`config.mk`:
```
export PLATFORM = asap7
export DESIGN_NAME = sync_fifo
export DESIGN_NICKNAME = d
export VERILOG_FILES = /design/src/rtl/fifo_pkg.sv /design/src/rtl/sync_fifo_mem.sv /design/src/rtl/sync_fifo.sv
export SDC_FILE = /design/constraint.sdc
export NUM_CORES = 1
export LEC_CHECK = 0
export BUFFER_PORTS_ARGS = -buffer_cell BUFx4_ASAP7_75t_R
export CORE_ASPECT_RATIO = 1.2
export CORE_MARGIN = 1
export CORE_UTILIZATION = 30
export CORNER = BC
export CTS_BUF_LIST = BUFx4_ASAP7_75t_R BUFx8_ASAP7_75t_R
export CTS_CLUSTER_DIAMETER = 20
export CTS_CLUSTER_SIZE = 30
export DETAILED_ROUTE_END_ITERATION = 6
export PLACE_DENSITY = 0.52
export SLEW_MARGIN = 25
export SYNTH_ARGS = -nofsm -noshare
export SYNTH_HDL_FRONTEND = slang
export SYNTH_SLANG_ARGS = --single-unit
```
`constraint.sdc`:
```
# times in ps, capacitances in fF
create_clock -name clk -period 519 [get_ports clk]
set_input_delay 51.9 -clock clk [delete_from_list [all_inputs] [get_ports clk]]
set_output_delay 51.9 -clock clk [all_outputs]
set_load 1 [all_outputs]
```
`src/rtl/fifo_pkg.sv`:
```
// Shared helpers for the synchronous FIFO: width calculation and parameter legality.
package fifo_pkg;

   function automatic int clog2(input int value);
      int result;
      int v;
      result = 0;
      v      = value - 1;
      for (int i = 0; i < 32; i++) begin
         if (v > 0) begin
            result = result + 1;
            v      = v >> 1;
         end
      end
      return result;
   endfunction

   function automatic bit params_legal(input int addrsize, input int afull_thresh,
                                       input int aempty_thresh, input int fwft);
      int depth;
      depth = 1 << addrsize;
      return (afull_thresh >= 1) && (afull_thresh <= depth) &&
             (aempty_thresh >= 0) && (aempty_thresh <= depth - 1) &&
             ((fwft == 0) || (fwft == 1));
   endfunction

endpackage

```
`src/rtl/sync_fifo_mem.sv`:
```
// Register-array storage with one write port and one read port; the read path is
// either combinational (first-word-fall-through) or a register loaded on re.
module sync_fifo_mem #(
   parameter int DATASIZE = 8,
   parameter int ADDRSIZE = 4,
   parameter int FWFT     = 0
) (
   input  logic                clk,
   input  logic                rst_n,
   input  logic                we,
   input  logic [ADDRSIZE-1:0] waddr,
   input  logic [DATASIZE-1:0] wdata,
   input  logic                re,
   input  logic [ADDRSIZE-1:0] raddr,
   output logic [DATASIZE-1:0] rdata
);

   localparam int DEPTH = 1 << ADDRSIZE;

   logic [DATASIZE-1:0] mem_q [DEPTH];

   // Contents are deliberately never cleared; pointers alone define validity.
   always_ff @(posedge clk) begin
      if (we) begin
         mem_q[waddr] <= wdata;
      end
   end

   generate
      if (FWFT != 0) begin : g_fwft
         logic unused_fwft;
         assign unused_fwft = ^{rst_n, re};
         assign rdata       = mem_q[raddr];
      end else begin : g_registered
         logic [DATASIZE-1:0] rdata_q;
         always_ff @(posedge clk) begin
            if (!rst_n) begin
               rdata_q <= '0;
            end else if (re) begin
               rdata_q <= mem_q[raddr];
            end
         end
         assign rdata = rdata_q;
      end
   endgenerate

endmodule

```
`src/rtl/sync_fifo.sv`:
```
// Single-clock FIFO: pointers, fill count, registered status flags and sticky error
// flags around a register-array memory.
module sync_fifo
   import fifo_pkg::*;
#(
   parameter int DATASIZE      = 8,
   parameter int ADDRSIZE      = 4,
   parameter int AFULL_THRESH  = (1 << ADDRSIZE) - 2,
   parameter int AEMPTY_THRESH = 2,
   parameter int FWFT          = 0
) (
   input  logic                clk,
   input  logic                rst_n,
   input  logic                winc,
   input  logic [DATASIZE-1:0] wdata,
   input  logic                rinc,
   output logic [DATASIZE-1:0] rdata,
   output logic                wfull,
   output logic                rempty,
   output logic                walmost_full,
   output logic                ralmost_empty,
   output logic [ADDRSIZE:0]   count,
   output logic                overflow,
   output logic                underflow
);

   localparam int DEPTH = 1 << ADDRSIZE;
   localparam int CW    = clog2(DEPTH + 1);

   generate
      if (!params_legal(ADDRSIZE, AFULL_THRESH, AEMPTY_THRESH, FWFT)) begin : g_illegal_params
         $error("sync_fifo: illegal threshold or FWFT parameter");
      end
   endgenerate

   logic [ADDRSIZE:0] wptr_q, wptr_d, rptr_q, rptr_d;
   logic [CW-1:0]     count_q, count_d;
   logic              wfull_q, wfull_d, rempty_q, rempty_d;
   logic              afull_q, afull_d, aempty_q, aempty_d;
   logic              overflow_q, overflow_d, underflow_q, underflow_d;
   logic              we, re;

   // Requests sampled during reset must neither move state nor raise errors.
   assign we = winc & ~wfull_q & rst_n;
   assign re = rinc & ~rempty_q & rst_n;

   always_comb begin
      wptr_d      = wptr_q + {{ADDRSIZE{1'b0}}, we};
      rptr_d      = rptr_q + {{ADDRSIZE{1'b0}}, re};
      count_d     = count_q + {{(CW-1){1'b0}}, we} - {{(CW-1){1'b0}}, re};
      rempty_d    = (count_d == '0);
      wfull_d     = (count_d == CW'(DEPTH));
      afull_d     = (count_d >= CW'(AFULL_THRESH));
      aempty_d    = (count_d <= CW'(AEMPTY_THRESH));
      overflow_d  = overflow_q | (winc & wfull_q);
      underflow_d = underflow_q | (rinc & rempty_q);
   end

   always_ff @(posedge clk) begin
      if (!rst_n) begin
         wptr_q      <= '0;
         rptr_q      <= '0;
         count_q     <= '0;
         rempty_q    <= 1'b1;
         wfull_q     <= 1'b0;
         afull_q     <= 1'b0;
         aempty_q    <= 1'b1;
         overflow_q  <= 1'b0;
         underflow_q <= 1'b0;
      end else begin
         wptr_q      <= wptr_d;
         rptr_q      <= rptr_d;
         count_q     <= count_d;
         rempty_q    <= rempty_d;
         wfull_q     <= wfull_d;
         afull_q     <= afull_d;
         aempty_q    <= aempty_d;
         overflow_q  <= overflow_d;
         underflow_q <= underflow_d;
      end
   end

   sync_fifo_mem #(
      .DATASIZE (DATASIZE),
      .ADDRSIZE (ADDRSIZE),
      .FWFT     (FWFT)
   ) u_mem (
      .clk   (clk),
      .rst_n (rst_n),
      .we    (we),
      .waddr (wptr_q[ADDRSIZE-1:0]),
      .wdata (wdata),
      .re    (re),
      .raddr (rptr_q[ADDRSIZE-1:0]),
      .rdata (rdata)
   );

   assign count         = count_q;
   assign wfull         = wfull_q;
   assign rempty        = rempty_q;
   assign walmost_full  = afull_q;
   assign ralmost_empty = aempty_q;
   assign overflow      = overflow_q;
   assign underflow     = underflow_q;

endmodule

```
Word-level counts from Yosys, hierarchy flattened:

Memory sizes are Yosys's and may differ from the RTL's. A register that Yosys moved wholly into a read port is not among the register bits.
Index checks and enable logic that the tools add are counted.

* register bits: 21
* memory bits (writable): 128
* bits of input ports: 12
* output and inout bits: 19
* word-level logic and storage cells: 31
* memories kept: 1

* add/sub/neg operators: 4
* $lt $le $gt $ge: 2
* equal/unequal tests: 1
* muxes and demuxes: 2
* bitwise logic cells: 10
* reduce and logical (&&, ||, !) cells: 2

Memory list
* u_mem.mem_q: words 16, bits a word 8, read ports 1, clocked after memory_dff 1, wr ports 1, line sync_fifo_mem.sv:20 `logic [DATASIZE-1:0] mem_q [DEPTH];`

Operators by type and width (number)
* $add 5x1->5: 3
* $and 1x1->1: 6
* $eq 5x5->1 const B: 1
* $ge 5x4->1 const B: 1
* $le 5x2->1 const B: 1
* $logic_not 5->1: 1
* $sub 5x1->5: 1
* $mux 1: 2
* $not 1->1: 2
* $or 1x1->1: 2
* $logic_not 1->1: 1

Longest topological paths before layout:

Gate-level depths: netlist (run 1).

* depth after elaboration: 6
* mapped depth: 10
* gate-level depth less buffers: 10

Hierarchy:

From an unflattened synthesis (run 1), not the netlist that was laid out.

* cells, all modules: 812
* area, all modules: 105.720 sq um

Modules (own cells, without submodules)
* sync_fifo_mem: times used 1, cells each 710, area each 92.525 sq um, seq. area each 39.658 sq um
* sync_fifo: times used 1, cells each 102, area each 13.195 sq um, seq. area each 5.540 sq um

Least setup slack after synthesis (run 1):

Ideal clock, no wire load.

* path kind: register to register
* start point: register wfull_q (netlist: wfull)
* end point: register wfull_q (netlist: wfull)
* setup time: 15.4 ps
* data arrival time: 264.9 ps
* required time: 503.6 ps
* setup slack: 238.7 ps
* cell stages (with the launch flop): 11
* buffers on the path: 0
* clock period less this slack: 280.3 ps
* cell sequence: DFFHQNx1 -> NAND2x1 -> XOR2x2 -> AND3x1 -> INVx1 -> FAx1 -> XNOR2x2 -> XNOR2x2 -> INVx1 -> OA211x2 -> AND4x1

* cells in the longest elaborated chain, start to end: 6

RTL lines
* from (decl): line sync_fifo.sv:38 `logic wfull_q, wfull_d, rempty_q, rempty_d;`
* from (signal assigned): line sync_fifo.sv:75 `wfull_q <= wfull_d;`
* $not 1->1: line sync_fifo.sv:44 `assign we = winc & ~wfull_q & rst_n;`
* $and 1x1->1 (2 in series): line sync_fifo.sv:44
* $add 5x1->5: line sync_fifo.sv:50 `count_d = count_q + {{(CW-1){1'b0}}, we} - {{(CW-1){1'b0}}, re};`
* $sub 5x1->5: line sync_fifo.sv:50
* $eq 5x5->1: line sync_fifo.sv:52 `wfull_d = (count_d == CW'(DEPTH));`

Every way passes these cells.
A chain may end at the register's enable or synchronous reset.

==> results of run 1 <==
## logic make-up after synthesis
logic type,count (synthesis),share of synthesized area (%)
simple gates,291,25.0
compound gates,211,21.5
buf+inv,155,9.30
flops,155,43.0
xor+xnor,7,1.07
fa+ha+maj,1,0.194
## how the worst min path moves through the flow
stage                     slack, ps            endpoint  cells after the start
after floorplan                  44  u_mem.mem_q[10][5]                      2
after global placement           45   u_mem.mem_q[2][5]                      2
after detailed placement         45   u_mem.mem_q[6][7]                      2
after CTS                        19           rptr_q[1]                      2
after global routing             17               wfull                      2
final                            21           rptr_q[1]                      2
## layer usage
metal  routed length (µm)  global-route usage (%)  up-vias  share of wire (%)
M1                      -                       -     2685                  -
M5                     29                    1.35        0                1.4
M2                    923                    13.9     3668                 45
M6                      0                       0        0                  0
M7                      0                       0        -                  0
M4                     94                    1.50       26                4.6
M3                   1000                    11.8      196                 49
## metrics by stage
| step | utilization [%] | setup slack, ps |
|---|---|---|
| global placement | 31.0 | 209 |
| global route | 32.8 | 191 |
| detailed placement | 31.0 | 208 |
| CTS | 32.8 | 229 |
| floorplan | - | 239 |
| finish | 32.8 | 195 |
## registers in the layout, summed over array words and instances (netlist names)
register / cells
overflow: 1
wptr_q: 4
u_mem.mem_q: 128
u_mem.rdata: 8
ralmost_empty: 1
walmost_full: 1
rptr_q: 4
wfull: 1
underflow: 1
count: 5
rempty: 1
## worst register-to-register path, delay by kind of cell, from the launching register on
kind | cells | stage delay, ps
flops | 1 | 92
buf+inv | 1 | 88
compound gates | 2 | 103
simple gates | 2 | 36
## power by group
group / internal (W) / switching (W) / leakage [nW]
Clock: 0.000177 / 0.000205 / 3.92
Sequential: 0.000568 / 0.0000633 / 21.5
Combinational: 0.000217 / 0.000142 / 47.1
Total: 0.000962 / 0.000410 / 72.5
## final cells by class
class                      instances  area [µm²]
inverter                          96        4.21
clock buffer                      18        3.08
tap                              150        4.37
clock inverter                    14        3.02
multi-input combinational        510        50.2
timing repair buffer              31        3.21
fill                            1598         232
sequential                       155        45.2
## Yosys cell counts, drive strengths merged
| master | count | area share, % |
|---|---|---|
| NAND2 | 162 | 14 |
| DFFHQN | 155 | 43 |
| INV | 96 | 4.0 |
| OA21 | 88 | 8.5 |
| OA211 | 65 | 7.2 |
| BUF | 59 | 5.3 |
| NOR2 | 44 | 3.7 |
| AO21 | 43 | 3.6 |
| OR3 | 24 | 2.0 |
| AND3 | 19 | 1.6 |
| AND2 | 14 | 1.2 |
| OR4 | 12 | 1.2 |
| AO221 | 8 | 1.1 |
| XNOR2 | 6 | 0.92 |
| AND4 | 4 | 0.40 |
| OR2 | 4 | 0.33 |
| AND5 | 3 | 0.33 |
| NAND3 | 3 | 0.46 |
| AO31 | 2 | 0.44 |
| OAI21 | 2 | 0.22 |
| OR5 | 2 | 0.24 |
| AO22 | 1 | 0.14 |
| AOI21 | 1 | 0.11 |
| FA | 1 | 0.19 |
| OAI22 | 1 | 0.14 |
| XOR2 | 1 | 0.15 |
==> flow_summary.ini, run 1 <==
[finish]
layout_common_cells = NAND2x1, DFFHQNx1, INVx1, OA21x2, OA211x2
final_common_cell = NAND2x1
post-route-cell-area_um2 = 113
nets = 824
drive_above_1_share_pct = 30.5
final_cells = 974
area_growth_syn_to_layout_pct = 7.74
n_antenna_cell = 0

[grt]
grt_overflow = 0
grt_max_degree = 68
grt_first_pass_wirelength_mm = 3.12
grt.total_usage_pct = 5.88
grt_pass1_vias = 5767

[hold_path]
min_from = rst_n
hold_path.class = primary input to flop

[setup_path]
crit_path_start = rptr_q[1]
path_cells = BUFx6f -> OA211x2 -> OR3x1 -> AND3x1 -> AO221x1
cp.arrival_ps = 381
cp_slowest_cell = DFFHQNx3
cp.depth = 5
path_delay_family = flip-flops
r2r_cells = 5
r2r_start = rptr_q[1]
r2r_end = u_mem.rdata[7]
end_kind = flop
required_ps = 576
critPathBufInv = 1
path_max_fanout = 67
rrSetupSlack_ps = 195
cp-endpoint = u_mem.rdata[7]
crit_type = flop to flop
slowest_delay_ps = 92
cp-start-kind = flop

[yosys]
netlist_area_um2 = 105
synth-seq-cells = 155
avgSynthCellArea_um2 = 0.128
yosys_warnings = 1
synth_cell_types = 35
syn_inst = 820
synth.net_count = 833
ys_seq_area_share_pct = 43.0

[timing]
hold_violations = 0
rsz0062_at_grt = no
max_freq_ghz = 3.09
tightest_slew_ps = 203
skew_ps = 5.64
report.final.slew_viol_count = 0
holdWs_ps = 20.9
finalSetupTns_ps = 0
fin_crit_ps = 324
setup_viol = 0
finalCritPeriodShare_pct = 62.4
max_slew_margin_pct = 36.4

[floorplanning]
die_area_um2 = 430
rows = 75
start_util_pct = 30.4
ios = 31
die_x_um = 19.1
fp.dieH_um = 22.5
core_area_um2 = 346

[cts]
cts_hold_buf = 0
cts_num_sinks = 155
cts_setup_buffers = 0
path_clk_slew_ps = 18
cts_resized = 0
cts.path.max_buffers = 2
clkLatencyLatePin_ps = 61
htree_levels = 4
cts_tree = built
cts_root_buf = BUFx4
cts_buffers = 17

[pwr]
irDropWorstVdd_mv = 2.47
leakage_nw = 72.5
power.density_nw_per_um2 = 12100
totalPowerFinal_w = 0.00137

[routing]
wirelength_mm = 2.05
vias_per_cell = 6.75
routedWlPerCell_um = 2.11
vias = 6575
antenna_left = 0
drc = 0
drtPass1Iterations = 4
drtIter0Drc = 138

[status]
status = completed

[run]
maxCapViolations = 0

[placed_design]
port_buffers = 30
gp_congestion = 0.539
placed_cells = 942
dpl_cell_area_um2 = 107
dp_hpwl_mm = 1.34
Power figures use the tool's default switching activity.
==> inputs of run 2 (changes only) <==
==> constraint.sdc (replaced) <==
# times in ps, capacitances in fF
create_clock -name clk -period 310 [get_ports clk]
set_input_delay 31 -clock clk [delete_from_list [all_inputs] [get_ports clk]]
set_output_delay 31 -clock clk [all_outputs]
set_load 1 [all_outputs]
==> flow_summary.ini, run 2 (synthesized netlist as in run 1, its figures left out) <==
[status]
status = completed

[cts]
clkLatencyLatePin_ps = 61
cts_num_sinks = 155
cts_resized = 0
cts_buffers = 17
cts_hold_buf = 5
htree_levels = 4
path_clk_slew_ps = 15
cts_tree = built
cts.path.max_buffers = 2
cts_setup_buffers = 0
cts_root_buf = BUFx4

[setup_path]
required_ps = 360
crit_type = flop to flop
r2r_end = wfull
cp_slowest_cell = DFFHQNx1
cp.arrival_ps = 343
cp-start-kind = flop
r2r_start = rempty
path_max_fanout = 5
slowest_delay_ps = 48
path_cells = NAND2x1 -> XOR2x2 -> AND3x1 -> INVx1 -> FAx1 -> XNOR2x2 -> XNOR2x2 -> INVx1 -> OA211x2 -> AND4x1
end_kind = flop
rrSetupSlack_ps = 16
r2r_cells = 10

[run]
maxCapViolations = 0

[routing]
drc = 0
drtIter0Drc = 135
routedWlPerCell_um = 2.08
wirelength_mm = 2.05
antenna_left = 0
vias_per_cell = 6.72
drtPass1Iterations = 4
vias = 6629

[timing]
fin_crit_ps = 294
setup_viol = 0
skew_ps = 4.98
max_slew_margin_pct = 63.3
report.final.slew_viol_count = 0
max_freq_ghz = 3.41
finalSetupTns_ps = 0
finalCritPeriodShare_pct = 94.7
hold_violations = 0
rsz0062_at_grt = no
tightest_slew_ps = 117

[placed_design]
gp_congestion = 0.526
dpl_cell_area_um2 = 108
dp_hpwl_mm = 1.38
port_buffers = 30

[finish]
area_growth_syn_to_layout_pct = 7.49
n_antenna_cell = 0
post-route-cell-area_um2 = 113
seqCellArea_um2 = 45.2
nFillCells = 1639
nets = 837
multi_input_area_um2 = 50.2
largest_reg_flops = 128
regMostFlops = u_mem.mem_q
drive_above_1_share_pct = 31.5
final_common_cell = NAND2x1
layout_common_cells = NAND2x1, DFFHQNx1, INVx1, OA21x2, OA211x2

[grt]
grt_overflow = 0
grt_max_degree = 35
grt_first_pass_wirelength_mm = 3.13
grt.total_usage_pct = 5.92
grt_pass1_vias = 5822

[hold_path]
worstHoldPathCells = 2
hold_path.class = primary input to flop
min_from = wdata[4]
min_to = u_mem.mem_q[0][4]

[floorplanning]
die_x_um = 19.1
start_util_pct = 30.4
fp.dieH_um = 22.5
ios = 31
die_area_um2 = 430
rows = 75
core_area_um2 = 346

[pwr]
irDropWorstVdd_mv = 4.14
power.density_nw_per_um2 = 20200
leakage_nw = 73.8
## run 2: cell types whose count changed in the layout (fill, tap and decap cells not counted), sizes merged
cell     change
BUF         +13
CKINVDC      -6
INV          +6
## run 2: report_power, final
part / internal (W) / total [W] / switching (W)
logic: 0.000367 / 0.000618 / 0.000251
clock network: 0.000291 / 0.000621 / 0.000330
registers: 0.000951 / 0.00105 / 0.0000948
## run 2: how the worst max path moves through the flow
stage                     slack (ps)  depth (start not counted)  endpoint    from
final                             16                         10     wfull  rempty
after floorplan                   30                         10     wfull   wfull
after detailed placement          19                         10     wfull  rempty
after CTS                         18                         10     wfull  rempty
after global placement            21                         10     wfull  rempty
after global routing               8                         10     wfull  rempty
## run 2: area by class of cell
class	count	area share, %
Clock buffer	18	2.72
Multi-Input combinational cell	510	44.4
Tap cell	150	3.87
Clock inverter	14	1.42
Sequential cell	155	40.0
Inverter	96	3.73
Timing Repair Buffer	44	3.86
## run 2: layer usage
metal | vias to the layer above | part of all wire (%) | track usage (%) | routed length [µm]
M7 | - | 0 | 0 | 0
M6 | 0 | 0 | 0 | 0
M5 | 0 | 1.5 | 1.56 | 31
M4 | 24 | 4.5 | 1.53 | 92
M3 | 188 | 49 | 11.9 | 1010
M2 | 3706 | 44 | 13.8 | 910
M1 | 2711 | - | - | -
## run 2: critical path: cells and delay by family (launching register included)
family	cells	cell delay, ps
flops	1	48
xor+xnor	3	89
compound gates	1	22
fa+ha+maj	1	26
simple gates	3	75
buf+inv	2	20
## run 2: through the flow
step	setup slack, ps	cells	hold WS (ps)	util (%)	power [W]
floorplan	29.7	820	34.6	-	0.00159
global placement	21.1	948	44.8	31.2	0.00169
detailed placement	18.6	948	44.7	31.2	0.00169
CTS	18.2	985	0.129	32.7	0.00230
global route	7.99	987	0.847	32.7	0.00235
finish	16.4	987	4.25	32.7	0.00229
==> inputs of run 3 (changes only) <==
--- a/config.mk
+++ b/config.mk
@@ -18,4 +18,6 @@
 export SLEW_MARGIN = 25
 export SYNTH_ARGS = -nofsm -noshare
 export SYNTH_HDL_FRONTEND = slang
+export SYNTH_HIERARCHICAL = 1
+export SYNTH_MINIMUM_KEEP_SIZE = 0
 export SYNTH_SLANG_ARGS = --single-unit
==> flow_summary.ini, run 3 <==
[yosys]
synth-main-ff-cell = DFFHQNx1
yosys.area.top_type = DFFHQNx1
yosysTopAreaCellShare_pct = 42.8
synth_cell_types = 36
ys_async_sr_fraction_pct = 0
synth_compound_area_share_pct = 22.2
synthXorXnorAreaFrac_pct = 1.37
synth-seq-cells = 155
synth-adder-area-share_pct = 0.193
syn_inst = 812
avgSynthCellArea_um2 = 0.130
yosys_warnings = 33
netlist_area_um2 = 106
synth.net_count = 825
synth_area_leaders = DFFHQNx1, NAND2x1, OA21x2
synth_comb_area_leader = simple AND/OR/NAND/NOR gates
synthSimpleGateAreaFrac_pct = 24.3
ys_seq_area_share_pct = 42.8
synth_commonest_cells = DFFHQNx1, NAND2x1, OA21x2, INVx1, AO21x1

[setup_path]
r2r_start = wfull
path_max_fanout = 5
critPathMostFrequentCell = NOR2x1
cp-endpoint = wfull
end_kind = flop
crit_path_start = wfull
slowest_delay_ps = 43
cp_slowest_cell = DFFHQNx1
required_ps = 363
r2r_cells = 9
cp-start-kind = flop
crit_type = flop to flop
rrSetupSlack_ps = 67
cp.arrival_ps = 296
path_cells = AND3x1 -> AOI22x1 -> NOR2x1 -> FAx1 -> AND4x1 -> AO21x1 -> XNOR2x2 -> NOR2x1 -> AND4x2
r2r_end = wfull

[finish]
area_growth_syn_to_layout_pct = 6.14
largest_reg_flops = 128
layout_common_cells = NAND2x1, DFFHQNx1, OA21x2, INVx1, AO21x1
nFillCells = 1626
n_antenna_cell = 0
final_cells = 973
drive_above_1_share_pct = 32.1
regMostFlops = u_mem/mem_q
nets = 823

[floorplanning]
fp.dieH_um = 22.6
ios = 31
die_x_um = 19.1
die_area_um2 = 432
rows = 75
start_util_pct = 30.6
core_area_um2 = 346

[placed_design]
gp_congestion = 0.537
port_buffers = 30
dp_hpwl_mm = 1.45
placed_cells = 939

[timing]
finalCritPeriodShare_pct = 78.3
fin_crit_ps = 243
tightest_slew_ps = 127
rsz0062_at_grt = no
hold_violations = 0
setup_viol = 0
finalSetupTns_ps = 0
skew_ps = 4.42
max_slew_margin_pct = 60.3
max_freq_ghz = 4.12
report.final.slew_viol_count = 0

[cts]
cts_tree = built
cts_num_sinks = 155
htree_levels = 4
cts_root_buf = BUFx4
clkLatencyLatePin_ps = 60
cts_setup_buffers = 0
cts_resized = 0
cts_buffers = 17
cts.path.max_buffers = 2
path_clk_slew_ps = 15
cts_hold_buf = 1

[grt]
grt.total_usage_pct = 6.21
grtUsagem3_pct = 12.1
grt_pass1_vias = 5931
grt_first_pass_wirelength_mm = 3.29
m2_usage_pct = 15.2
busiest_layer = M2
grt_max_degree = 38
use_m4_pct = 1.61
grt_overflow = 0

[pwr]
irDropWorstVdd_mv = 3.45
leakage_nw = 75.9
power.density_nw_per_um2 = 18500

[routing]
drc = 0
vias = 6649
vias_per_cell = 6.83
routedWlPerCell_um = 2.22
drtIter0Drc = 148
antenna_left = 0
wirelength_mm = 2.16
drtPass1Iterations = 4

[hold_path]
worstHoldPathCells = 2
hold_path.class = primary input to flop

[run]
maxCapViolations = 0

[status]
status = completed
-- run 3: critical path, delay by kind of cell, from the launching register on --
kind	cells	cell delay, ps
DFF	1	43
xor gates and xnor gates	1	28
adders and majority gates	1	31
and+or+nand+nor	5	102
AOI/OAI and AO/OA	2	32
-- run 3: logic make-up after synthesis --
family | Yosys count
xor gates and xnor gates | 9
AOI/OAI and AO/OA | 226
buffers and inverters | 140
adders and majority gates | 1
and+or+nand+nor | 281
DFF | 155
-- run 3: metrics by stage --
| step | total power, W | hold slack, ps | setup WS [ps] | area (µm²) | util, % |
|---|---|---|---|---|---|
| finish | 0.00208 | 3.98 | 67.2 | 112 | 32.5 |
| global route | 0.00214 | 0.344 | 59.2 | 112 | 32.5 |
| CTS | 0.00209 | 0.266 | 67.3 | 112 | 32.5 |
| detailed placement | 0.00151 | 44.8 | 55.6 | 108 | 31.2 |
| global placement | 0.00151 | 44.7 | 57.0 | 108 | 31.2 |
| floorplan | 0.00145 | 30.5 | 64.9 | 106 | - |
-- run 3: worst min path at each step --
stage                           start                  to  slack, ps
global route                 wdata[2]  u_mem/mem_q[13][2]        0.3
global placement    u_mem/mem_q[6][6]   u_mem/mem_q[6][6]         45
floorplan                       rst_n           rptr_q[1]         30
detailed placement  u_mem/mem_q[4][5]   u_mem/mem_q[4][5]         45
CTS                              winc            overflow        0.3
finish                       wdata[3]  u_mem/mem_q[15][3]          4
-- run 3: report_power, final --
part           internal [W]  switching [W]  leakage, nW  total (W)
sequential         0.000925      0.0000761         21.2    0.00100
combinational      0.000253       0.000232         51.2   0.000485
clock              0.000297       0.000292         3.50   0.000589
total               0.00148       0.000600         75.9    0.00208
-- run 3: area by class of cell --
cell class	count	area [µm²]	share of cell area (%)
clock buffer	21	3.38	3.01
clock inverter	11	0.860	0.767
inverter	80	3.76	3.35
multi-input combinational	517	50.8	45.2
sequential	155	45.2	40.3
tap	150	4.37	3.90
timing repair buffer	39	3.88	3.46
-- run 3: routing by layer --
layer | vias to the layer above | wire [µm]
M1 | 2684 | -
M2 | 3700 | 1010
M3 | 248 | 1010
M4 | 17 | 107
M5 | 0 | 25
M6 | 0 | 0
M7 | - | 0
